`config.mk`:
```
export PLATFORM = ihp-sg13g2
export DESIGN_NAME = booth_arbiter
export DESIGN_NICKNAME = d
export VERILOG_FILES = /design/src/rtl/booth_arbiter.sv
export SDC_FILE = /design/constraint.sdc
export NUM_CORES = 1
export LEC_CHECK = 0
export CAP_MARGIN = 20
export CORE_MARGIN = 17
export CORE_UTILIZATION = 51
export DETAILED_ROUTE_END_ITERATION = 7
export DONT_BUFFER_PORTS = 1
export GPL_TIMING_DRIVEN = 0
export PLACE_DENSITY_LB_ADDON = 0.25
export REMOVE_ABC_BUFFERS = 1
export SYNTH_ARGS = -nofsm -noshare
export SYNTH_HDL_FRONTEND = slang
export SYNTH_SLANG_ARGS = --single-unit
export TNS_END_PERCENT = 30
```
`constraint.sdc`:
```
create_clock -name clk -period 0.9 [get_ports clk]
set_input_delay 0.045 -clock clk [delete_from_list [all_inputs] [get_ports clk]]
set_output_delay 0.045 -clock clk [all_outputs]
set_load 0.02 [all_outputs]
```
`src/rtl/booth_arbiter.sv`:
```
// Round-robin arbiter sharing one Booth multiplier between two requesters. Result follows 1 cycle after the multiplier's valid edge.
// One op in flight: requests stall while the multiplier is busy or a response waits on its ready.
module booth_arbiter #(
    parameter int NB      = 4,
    parameter int TIMEOUT = 4*NB+8
) (
    input  logic            clk,
    input  logic            rst,
    input  logic            req0_valid,
    output logic            req0_ready,
    input  logic [NB-1:0]   req0_m,
    input  logic [NB-1:0]   req0_q,
    input  logic            req1_valid,
    output logic            req1_ready,
    input  logic [NB-1:0]   req1_m,
    input  logic [NB-1:0]   req1_q,
    output logic            resp0_valid,
    input  logic            resp0_ready,
    output logic [2*NB-1:0] resp0_p,
    output logic            resp0_err,
    output logic            resp1_valid,
    input  logic            resp1_ready,
    output logic [2*NB-1:0] resp1_p,
    output logic            resp1_err,
    output logic            mul_start,
    output logic [NB-1:0]   mul_m,
    output logic [NB-1:0]   mul_q,
    input  logic            mul_valid,
    input  logic [2*NB-1:0] mul_o
);
    localparam int CW = $clog2(TIMEOUT+1);

    localparam logic [1:0] S_IDLE  = 2'd0;
    localparam logic [1:0] S_ISSUE = 2'd1;
    localparam logic [1:0] S_BUSY  = 2'd2;
    localparam logic [1:0] S_RESP  = 2'd3;

    logic [1:0]      state;
    logic [NB-1:0]   m_reg;
    logic [NB-1:0]   q_reg;
    logic [2*NB-1:0] p_reg;
    logic            err;
    logic            owner;
    logic            last;
    logic            valid_d;
    logic [CW-1:0]   cnt;
    logic            any_req;
    logic            grant;
    logic            done_edge;
    logic            resp_taken;

    assign any_req = req0_valid | req1_valid;

    // On a tie the port that was not served last wins.
    always_comb begin
        grant = 1'b0;
        if (req0_valid && req1_valid)
            grant = ~last;
        else if (req1_valid)
            grant = 1'b1;
    end

    assign req0_ready = (state == S_IDLE) && any_req && !grant;
    assign req1_ready = (state == S_IDLE) && any_req &&  grant;

    // valid_d resets high so a level left high by the multiplier is not taken as completion.
    assign done_edge  = mul_valid & ~valid_d;
    assign resp_taken = owner ? resp1_ready : resp0_ready;

    always_ff @(posedge clk or posedge rst) begin
        if (rst) begin
            state   <= S_IDLE;
            m_reg   <= '0;
            q_reg   <= '0;
            p_reg   <= '0;
            err     <= 1'b0;
            owner   <= 1'b0;
            last    <= 1'b1;
            valid_d <= 1'b1;
            cnt     <= '0;
        end else begin
            valid_d <= mul_valid;
            case (state)
                S_IDLE: begin
                    if (any_req) begin
                        m_reg <= grant ? req1_m : req0_m;
                        q_reg <= grant ? req1_q : req0_q;
                        owner <= grant;
                        last  <= grant;
                        state <= S_ISSUE;
                    end
                end
                S_ISSUE: begin
                    cnt   <= '0;
                    state <= S_BUSY;
                end
                S_BUSY: begin
                    if (done_edge) begin
                        p_reg <= mul_o;
                        err   <= 1'b0;
                        state <= S_RESP;
                    end else if (cnt == CW'(TIMEOUT-1)) begin
                        p_reg <= '0;
                        err   <= 1'b1;
                        state <= S_RESP;
                    end else begin
                        cnt <= cnt + CW'(1);
                    end
                end
                default: begin
                    if (resp_taken)
                        state <= S_IDLE;
                end
            endcase
        end
    end

    assign mul_start = (state == S_ISSUE);
    assign mul_m     = m_reg;
    assign mul_q     = q_reg;

    assign resp0_valid = (state == S_RESP) && !owner;
    assign resp1_valid = (state == S_RESP) &&  owner;
    assign resp0_p     = resp0_valid ? p_reg : '0;
    assign resp1_p     = resp1_valid ? p_reg : '0;
    assign resp0_err   = resp0_valid & err;
    assign resp1_err   = resp1_valid & err;

endmodule

```
### Word level (Yosys, flattened, before mapping)

Index checks and enable logic that the tools add are counted.

| cells by class | value |
|---|---|
| add/sub/neg operators | 1 |
| equality and inequality tests | 8 |
| mux-type cells | 19 |
| bitwise operators | 6 |
| reduce and logical (&&, ||, !) cells | 16 |

Operator list:

| kind | count |
|---|---|
| 2-to-1 mux 8 bit | 4 |
| 2-to-1 mux 5 bit | 2 |
| one-hot mux 5 bit (2 select lines) | 1 |
| 2-to-1 mux 2 bit | 4 |
| 2-to-1 mux 4 bit | 2 |
| logical AND 1 bit | 6 |
| inequality test 2 bit, second input constant | 3 |
| one-hot mux 2 bit (3 select lines) | 1 |
| AND reduction 3 bit | 2 |
| adder 5 x 1 -> 5 bit, second input constant | 1 |
| == test 5 bit, second input constant | 1 |
| 2-to-1 mux 1 bit | 5 |
| == test 2 bit, second input constant | 2 |
| AND reduction 2 bit | 2 |
| nonzero test 2 bit | 2 |
| nonzero test 4 bit | 1 |
| AND 1 bit | 3 |
| inequality test 3 bit, second input constant | 1 |
| == test 2 x 1 -> 1 bit, second input constant | 1 |
| logical NOT 1 bit | 2 |
| logical NOT 2 bit | 1 |
| NOT 1 bit | 2 |
| OR 1 bit | 1 |

| word-level totals | value |
|---|---|
| register bits after elaboration | 27 |
| bits of input ports | 31 |
| output and inout bits | 31 |
| logic and storage cells | 59 |

### Logic depth before layout (Yosys ltp)

Gate-level depths: netlist (run 1).

| logic depth | value |
|---|---|
| depth in word-level cells | 4 |
| gate-level depth with buffers | 5 |
| mapped depth without buffers | 4 |

### Worst setup path after synthesis (run 1)

No wires, ideal clock.

| timing | value |
|---|---|
| path kind | flip-flop to output port |
| start point | reg state[0] |
| end point | out resp0_err |
| arrival time | 785 ps |
| data required time | 855 ps |
| slack | 70 ps |
| stages on the path, launching flop included | 5 |
| path through | dfrbpq_1 -> buf_8 -> nand2_2 -> nor2_1 -> and2_1 |

| between the ends | value |
|---|---|
| cells in the longest elaborated chain, start to end | 3 |

RTL lines:

| what | RTL line | text |
|---|---|---|
| from (decl) | 38 | `logic [1:0] state;` |
| from (signal assigned) | 72 | `state <= S_IDLE;` |
| from (signal assigned) | 90 | `state <= S_ISSUE;` |
| from (signal assigned) | 95 | `state <= S_BUSY;` |
| == test 2 bit | 122 | `assign resp0_valid = (state == S_RESP) && !owner;` |
| logical AND 1 bit | 122 |  |
| net resp0_valid | 17 | `output logic resp0_valid,` |
| AND 1 bit | 126 | `assign resp0_err = resp0_valid & err;` |
| to (decl) | 20 | `output logic resp0_err,` |

The timed path passes the listed nets, and every way through them passes these cells.

### Worst setup path in the final report (run 1)

| timing | value |
|---|---|
| start point | reg state[0] |
| end point | reg m_reg[1], in the netlist mul_m[1] |

| between the ends | value |
|---|---|
| cells in the longest elaborated chain, start to end | 2 |

RTL lines:

| what | RTL line | text |
|---|---|---|
| logical NOT 2 bit | 83 | `case (state)` |
| AND reduction 2 bit (no source line) | - |  |
| to (signal assigned) | 86 | `m_reg <= grant ? req1_m : req0_m;` |
| to (decl) | 39 | `logic [NB-1:0] m_reg;` |

Every way passes these cells.
A chain may end at the register's enable or synchronous reset.

==> results of run 1 <==
where the power goes:
group | internal, W | total, W | switching (W)
clock network | 0.000209 | 0.000452 | 0.000243
logic | 0.000786 | 0.00168 | 0.000894
registers | 0.00237 | 0.00270 | 0.000332
total | 0.00336 | 0.00483 | 0.00147
layout make-up:
cell class / count / area (um2) / area share (%)
flip-flops and latches: 27 / 1330 / 39.7
multi-input cells: 114 / 1130 / 33.8
repair buffers: 51 / 740 / 22.1
clock buffers: 5 / 72.6 / 2.17
inverters: 13 / 70.8 / 2.11
clock inverters: 1 / 5.44 / 0.163
through the flow:
| step | power (W) | std cells | worst slack (ps) |
|---|---|---|---|
| floorplan | 0.00350 | 154 | 5.22 |
| global placement | 0.00372 | 154 | -158 |
| detailed placement | 0.00389 | 170 | -253 |
| CTS | 0.00474 | 204 | -124 |
| global route | 0.00508 | 211 | -192 |
| finish | 0.00483 | 211 | -125 |
what timing repair did:
item	CTS	global route
setup endpoints to repair	43	42
pin swaps	12	5
hold buffers	25	0
gates resized for setup	49	3
endpoints found under the hold margin	17	0
setup buffers	4	7
cells by family after synthesis:
kind of cell	Yosys count	synth area share [%]
simple gates	80	27.1
compound gates	32	12.9
flops	27	52.3
buf+inv	20	6.31
mux	2	1.43
path summary, 6_finish.rpt:
| kind | end | slack, ps | cells past startpoint |
|---|---|---|---|
| max | mul_m[1] | -130 | 6 |
| min | state[0] | 50 | 2 |
| max reg2reg | mul_m[1] | -130 | 6 |
| min reg2reg | err | 320 | 2 |
| max in group asynchronous | cnt[3] | 450 | 3 |
| min in group asynchronous | err | 150 | 2 |
layer usage:
metal / vias to the layer above / part of all wire (%) / track usage [%]
Metal5: - / 0 / 0
Metal2: 625 / 52 / 20.1
Metal1: 656 / - / -
Metal3: 46 / 44 / 11.9
Metal4: 0 / 4.4 / 0
synthesized netlist by cell type:
library cell / n
a21o_1: 3
a21oi_1: 4
a21oi_2: 1
a221oi_1: 1
a22oi_1: 8
and2_1: 15
and3_1: 2
buf_1: 2
buf_2: 3
buf_8: 2
dfrbpq_1: 27
inv_1: 13
mux2_1: 2
nand2_1: 28
nand2_2: 2
nand2b_1: 5
nand3_1: 2
nand3b_1: 1
nand4_1: 1
nor2_1: 6
nor2_2: 2
nor2b_1: 4
nor3_1: 11
nor4_1: 1
o21ai_1: 15
==> results.toml, run 1 <==
[critical_path]
worst-path-buf-inv = 2
required_ps = 970
critPathLaunchType = "register"
cp_cell_sequence = "buf_2 > nor2_2 > and3_2 > buf_8 > a22oi_1 > nand2_1"
endpoint_kind = "register"
crit_start = "state[0]"
crit_fanout = 8
slowest_delay_ps = 230
critPathSlowestCell = "and3_2"
critPathArrivalTime_ps = 1100
path_delay_family = "simple AND/OR/NAND/NOR gates"
crit_type = "register to register"
r2r-start = "state[0]"

[route]
antenna_left = 0
dr_wl_metal3_um = 2650
dr.pass1.iters = 4
viasPerCell = 6.29
wirelength_um = 6080
metal4_wirelength_um = 268
drt_iter0_drc = 97
dr_total_vias = 1327
drc = 0
drt-metal2-wl_um = 3160
drt-wirelength-per-cell_um = 28.8

[final_layout]
nFillCells = 196
layout.nets = 243
postLayoutCoreUtil_pct = 70.2
largest_reg_flops = 8
fin_area_um2 = 3350
syn_to_final_growth_pct = 32.3
final_common_cell = "nand2_1"
diodes = 0
final_cell_mix = "28 x nand2_1, 25 x dlygate4sd3_1, 24 x dfrbpq_1, 15 x o21ai_1"
drive_above_1_share_pct = 22.7

[timing]
tightest_slew_ps = 237
maxSlewHeadroom_pct = 90.6
hold_ws_ps = 53.0
setup-tns-final_ps = -2470
finalSetupViolCount = 34
fanout_violations = 0
fin_skew_ps = 3.12
rsz0062_at_grt = "yes"
hold_viol = 0
slew_violations = 0
fin_ws_ps = -125
max_freq_mhz = 975
fin_crit_sh_pct = 114
post-route-min-period_ps = 1030

[synthesis]
seq_area_frac_synth_pct = 52.3
synth_area_leaders = "dfrbpq_1 52%, nand2_1 8.0%, and2_1 5.4%"
ys_ff_latch = 27
syn_area_um2 = 2530
synth_top_area_share_pct = 52.3
synth_largest_area_cell = "dfrbpq_1"
synthCells = 161
synth.avg_cell_area_um2 = 15.7
yosys_warnings = 1
synth_cell_types = 25

[die]
die_x_um = 104
die_area_um2 = 10900
die_h_um = 104
start_util_pct = 53.1
n_tap_cell = 0
coreArea_um2 = 4770
io_pins = 62
num_rows = 18

[power_and_ir_drop]
ir_drop_uv = 17600
leakage_nw = 122
powerDensity_nw_per_um2 = 1440

[place]
placed_area_um2 = 2560
dpl.hpwl_um = 4290
numPortBuffers = 0
gp_congestion = 0.580

[global_route]
grt_pass1_vias = 1384
grt_max_degree = 9
grt_overflow_total = 0
antenna_found_initial = 0
grt_usage_pct = 7.75
grt_pass1_wl_um = 9310

[hold_path]
min-delay-start = "resp1_ready"
hold_path_class = "input pin to register"

[run_status]
status = "finished with violations"
violations = "negative setup slack"

[job]
max_cap_violations = 0

[cts]
cts_root_buf = "buf_4"
cts_buffers = 5
cts.clk_slew.worst_paths_ps = 50
cts_tree = "done"
clk_latency_ps = 190
cts_max_path_buffers = 2
h-tree-depth = 2
clock_sinks = 27
Power figures use the tool's default switching activity.
==> run 2: changes to the inputs <==
==> constraint.sdc (replaced) <==
create_clock -name clk -period 0.9 [get_ports clk]
set_input_delay 0.045 -clock clk [delete_from_list [all_inputs] [get_ports clk]]
set_output_delay 0.045 -clock clk [all_outputs]
set_load 0.005 [all_outputs]
==> run 2 against run 1 <==
Against the previous run:
- the run still ends with negative setup slack unresolved
- count of clock-buffer cells in the layout unchanged
- wire length decreased by 0.54%
- fmax increased by 6.3%
- die area unchanged
- critical path depth unchanged
- first-iteration DRC count increased by 21%
- final area decreased by 0.65%
- sequential power decreased by 3%
- clock power about the same
- sequential cell count unchanged
- hold slack got worse by 6.6 ps
- largest power group unchanged
- highest routed layer is now Metal5
==> results.toml, run 2 (synthesis gave the netlist of run 1 again) <==
[run_status]
status = "finished with violations"
violations = "negative setup slack"

[critical_path]
endpoint_kind = "register"
slowest_delay_ps = 210
critPathArrivalTime_ps = 1040
critPathSlowestCell = "and3_2"
crit_fanout = 8
required_ps = 980
cp_cell_sequence = "buf_4 > nor2_2 > and3_2 > buf_8 > a22oi_1 > nand2_1"
critPathLaunchType = "register"
r2r_end = "mul_m[1]"
ff2ff_setup_slack_ps = -60
r2r_cells = 6
r2r-start = "state[1]"
crit_type = "register to register"

[final_layout]
drive_above_1_share_pct = 17.5
diodes = 0
largest_reg_flops = 8
postLayoutCoreUtil_pct = 69.8
layout.nets = 243
final_cell_mix = "28 x nand2_1, 25 x dlygate4sd3_1, 22 x dfrbpq_1, 15 x o21ai_1"
final_common_cell = "nand2_1"
syn_to_final_growth_pct = 31.5

[hold_path]
hold_path_class = "input pin to register"
min-delay-start = "resp1_ready"
hold-path-cell-count = 2
min_to = "state[0]"

[global_route]
grt_pass1_wl_um = 9200
grt_max_degree = 9
grt_usage_pct = 7.68
antenna_found_initial = 0
grt_pass1_vias = 1382
grt_overflow_total = 0

[route]
antenna_left = 0
wirelength_um = 6050
drc = 0
drt-wirelength-per-cell_um = 28.7
drt_iter0_drc = 117
viasPerCell = 6.41
dr_total_vias = 1352
dr.pass1.iters = 4

[job]
max_cap_violations = 0

[timing]
max_freq_mhz = 1040
fin_skew_ps = 5.87
fin_crit_sh_pct = 107
fin_ws_ps = -65.0
hold_viol = 0
rsz0062_at_grt = "yes"
finalSetupViolCount = 16
post-route-min-period_ps = 965
tightest_slew_ps = 238
slew_violations = 0
maxSlewHeadroom_pct = 90.5
fanout_violations = 0

[cts]
cts.clk_slew.worst_paths_ps = 50
cts_max_path_buffers = 2
cts_buffers = 5
clk_latency_ps = 190
clock_sinks = 27
cts_root_buf = "buf_4"
h-tree-depth = 2
cts_tree = "done"

[die]
coreArea_um2 = 4770
die_area_um2 = 10900
start_util_pct = 53.1
io_pins = 62
die_h_um = 104
num_rows = 18
die_x_um = 104
n_tap_cell = 0

[place]
dpl.hpwl_um = 4290
numPortBuffers = 0
gp_congestion = 0.580
dp_slack_ps = -195

[power_and_ir_drop]
leakage_nw = 123
powerDensity_nw_per_um2 = 1380
ir_drop_uv = 17900
[run 2: changes by cell type in the layout (fill, tap and decap cells not counted), moves of 2 or more]
cell	before	now
buf_4	6	9
nor3_1	3	9
nor3_2	8	2
and2_1	3	13
and2_2	12	2
dfrbpq_2	3	5
dfrbpq_1	24	22
buf_2	3	0
[run 2: critical path: cells and delay by family (launching register included)]
kind	cells	cell delay [ps]
flops	1	200
compound gates	1	90
simple gates	3	360
buf+inv	2	200
[run 2: what timing repair did]
action                                  CTS  global route
gates resized for setup                  32            10
endpoints found under the hold margin    17             0
endpoints found under the setup margin   39            36
hold buffers                             25             0
pin swaps                                10            11
setup buffers                             6             5
[run 2: area by class of cell]
class	instances	area, um2
Clock buffer	5	72.6
Clock inverter	1	5.44
Fill cell	196	1440
Inverter	13	70.8
Multi-Input combinational cell	114	1090
Sequential cell	27	1330
Timing Repair Buffer	51	757
[run 2: stage by stage]
stage	area [um2]	cells	setup TNS [ps]	power (W)	hold WS, ps
5_1_grt	3330	211	-1860	0.00484	37.9
3_5_place_dp	2560	170	-3950	0.00370	97.7
3_3_place_gp	2440	154	-1560	0.00353	97.5
6_report	3330	211	-596	0.00461	46.5
4_1_cts	3220	206	-758	0.00448	21.5
2_1_floorplan	2440	154	0	0.00331	95.8
[run 2: worst max-delay path by stage]
stage,from,endpoint,slack [ps],cells past startpoint
floorplan,state[1],cnt[4],60,4
global placement,state[1],p_reg[3],-90,4
detailed placement,state[0],mul_q[0],-190,6
CTS,state[0],resp1_p[7],-60,5
global route,state[0],resp1_p[7],-130,5
finish,state[1],mul_m[1],-60,6
[run 2: routing by layer]
metal	global-route usage, %	up-vias	wire [um]
Metal3	11.8	52	2600
Metal1	-	660	-
Metal2	19.9	636	3180
Metal5	0	-	20
Metal4	0	4	251
[run 2: report_power, final]
part / switching, W / total (W) / internal, W
clock: 0.000246 / 0.000455 / 0.000209
combinational: 0.000774 / 0.00154 / 0.000771
sequential: 0.000233 / 0.00261 / 0.00237
==> run 3: changes to the inputs <==
--- a/config.mk
+++ b/config.mk
@@ -6,8 +6,9 @@
 export NUM_CORES = 1
 export LEC_CHECK = 0
 export CAP_MARGIN = 20
-export CORE_MARGIN = 17
+export CORE_MARGIN = 25
 export CORE_UTILIZATION = 51
+export CTS_BUF_LIST = sg13g2_buf_4
 export DETAILED_ROUTE_END_ITERATION = 7
 export DONT_BUFFER_PORTS = 1
 export GPL_TIMING_DRIVEN = 0
==> run 3 against run 2 <==
Against the previous run:
- the flow still finishes with violations (negative setup slack)
- via count fell by 7.7%
- register-to-register slack barely moved
- total power fell by 1.1%
- global-route usage fell by 1.4 points
- fmax fell by 1.9%
- clock power rose by 0.9%
- combinational power fell by 5%
- count of clock-buffer cells in the layout did not move
==> results.toml, run 3 (synthesis gave the netlist of run 1 again) <==
[power_and_ir_drop]
switching_share_pct = 27.0
pwr-share-clk_pct = 10.1
leakage_nw = 118
powerDensity_nw_per_um2 = 1400
seqPwrFrac_pct = 57.6
switchingPower_w = 0.00123
ir_drop_uv = 10600
power.internal_w = 0.00333
pwr-share-comb_pct = 32.3
p_total_w = 0.00456

[critical_path]
crit_start = "state[1]"
critPathLaunchType = "register"
r2r-start = "state[1]"
required_ps = 850
ff2ff_setup_slack_ps = -50
crit_type = "register to primary output"
crit_fanout = 8
critPathArrivalTime_ps = 940
endpoint_kind = "primary output"

[route]
drc = 0
drt_iter0_drc = 91
dr.pass1.iters = 4
dr_total_vias = 1248
antenna_left = 0
drt-wirelength-per-cell_um = 31.0
wirelength_um = 6410
viasPerCell = 6.03

[place]
place_inst = 171
dpl.hpwl_um = 4810
dp_slack_ps = -187
numPortBuffers = 0
gp_congestion = 0.587

[cts]
clk_latency_ps = 200
cts_max_path_buffers = 2
cts.clk_slew.worst_paths_ps = 50
cts_tree = "done"
cts_root_buf = "buf_4"
cts_buffers = 5
h-tree-depth = 2
clock_sinks = 27

[die]
n_tap_cell = 0
num_rows = 18
die_x_um = 120
start_util_pct = 53.4
die_area_um2 = 14500
die_h_um = 120
coreArea_um2 = 4740
io_pins = 62

[global_route]
grt_overflow_total = 0
grt_usage_pct = 6.26
antenna_found_initial = 0
grt_pass1_wl_um = 9760
grt_max_degree = 9
grt_pass1_vias = 1287

[final_layout]
diodes = 0
syn_to_final_growth_pct = 28.8
postLayoutCoreUtil_pct = 68.9
drive_above_1_share_pct = 16.9
final_cell_mix = "28 x nand2_1, 25 x dlygate4sd3_1, 22 x dfrbpq_1, 15 x o21ai_1, 14 x inv_1"
fin_cells = 207
largest_reg_flops = 8
final_common_cell = "nand2_1"
layout.nets = 239

[timing]
maxSlewHeadroom_pct = 91.0
fin_ws_ps = -83.2
hold_viol = 0
post-route-min-period_ps = 983
tightest_slew_ps = 225
finalSetupViolCount = 22
rsz0062_at_grt = "yes"
slew_violations = 0
fin_skew_ps = 3.24
fin_crit_sh_pct = 109
fanout_violations = 0
max_freq_mhz = 1020

[run_status]
status = "finished with violations"
violations = "negative setup slack"

[job]
max_cap_violations = 0

[hold_path]
hold_path_class = "input pin to register"
min-delay-start = "resp1_ready"
run 3: cell type report:
| class | instances | area (um2) |
|---|---|---|
| timing repair buffer | 47 | 713 |
| clock inverter | 1 | 5.44 |
| fill | 222 | 1480 |
| multi-input combinational | 114 | 1070 |
| clock buffer | 5 | 72.6 |
| inverter | 13 | 70.8 |
| sequential | 27 | 1330 |
run 3: through the flow:
step	TNS [ps]	hold slack (ps)	instance area (um2)
finish	-1050	36.2	3260
global route	-2940	29.3	3260
global placement	-1620	98.4	2440
CTS	-1050	32.3	3210
floorplan	0	95.8	2440
detailed placement	-4380	97.6	2570
run 3: critical path, cell delays in order (launching register included):
cell and delay [ps]:
dfrbpq_2 210, buf_8 80, and2_2 100, and2_2 140
buf_8 100, and2_2 110
run 3: repair_timing:
item	in CTS	in global routing
setup endpoints to repair	41	38
resized for setup	32	8
pin swaps	10	3
endpoints found under the hold margin	17	0
hold buffers	25	0
setup buffers	4	2
run 3: routing by layer:
layer   GRT usage (%)  routed length (um)  vias to the layer above
Metal4              0                  88                        0
Metal5              0                   0                        -
Metal1              -                   -                      652
Metal2           15.4                3280                      578
Metal3           10.3                3040                       18
run 3: final timing paths:
check	to	depth (start not counted)
worst max register to register	mul_m[3]	6
max in group asynchronous	mul_q[3]	3
worst min-delay path	state[1]	2
worst min register to register	mul_m[0]	2
worst max-delay path	resp1_p[3]	5
min in group asynchronous	state[0]	3
run 3: power groups by stage:
stage	Sequential [W]	Combinational (W)	Clock, W
6_report	0.00262	0.00147	0.000459
5_1_grt	0.00268	0.00164	0.000517
4_1_cts	0.00262	0.00140	0.000467
3_5_place_dp	0.00260	0.00113	0
3_3_place_gp	0.00269	0.000858	0
2_1_floorplan	0.00260	0.000714	0
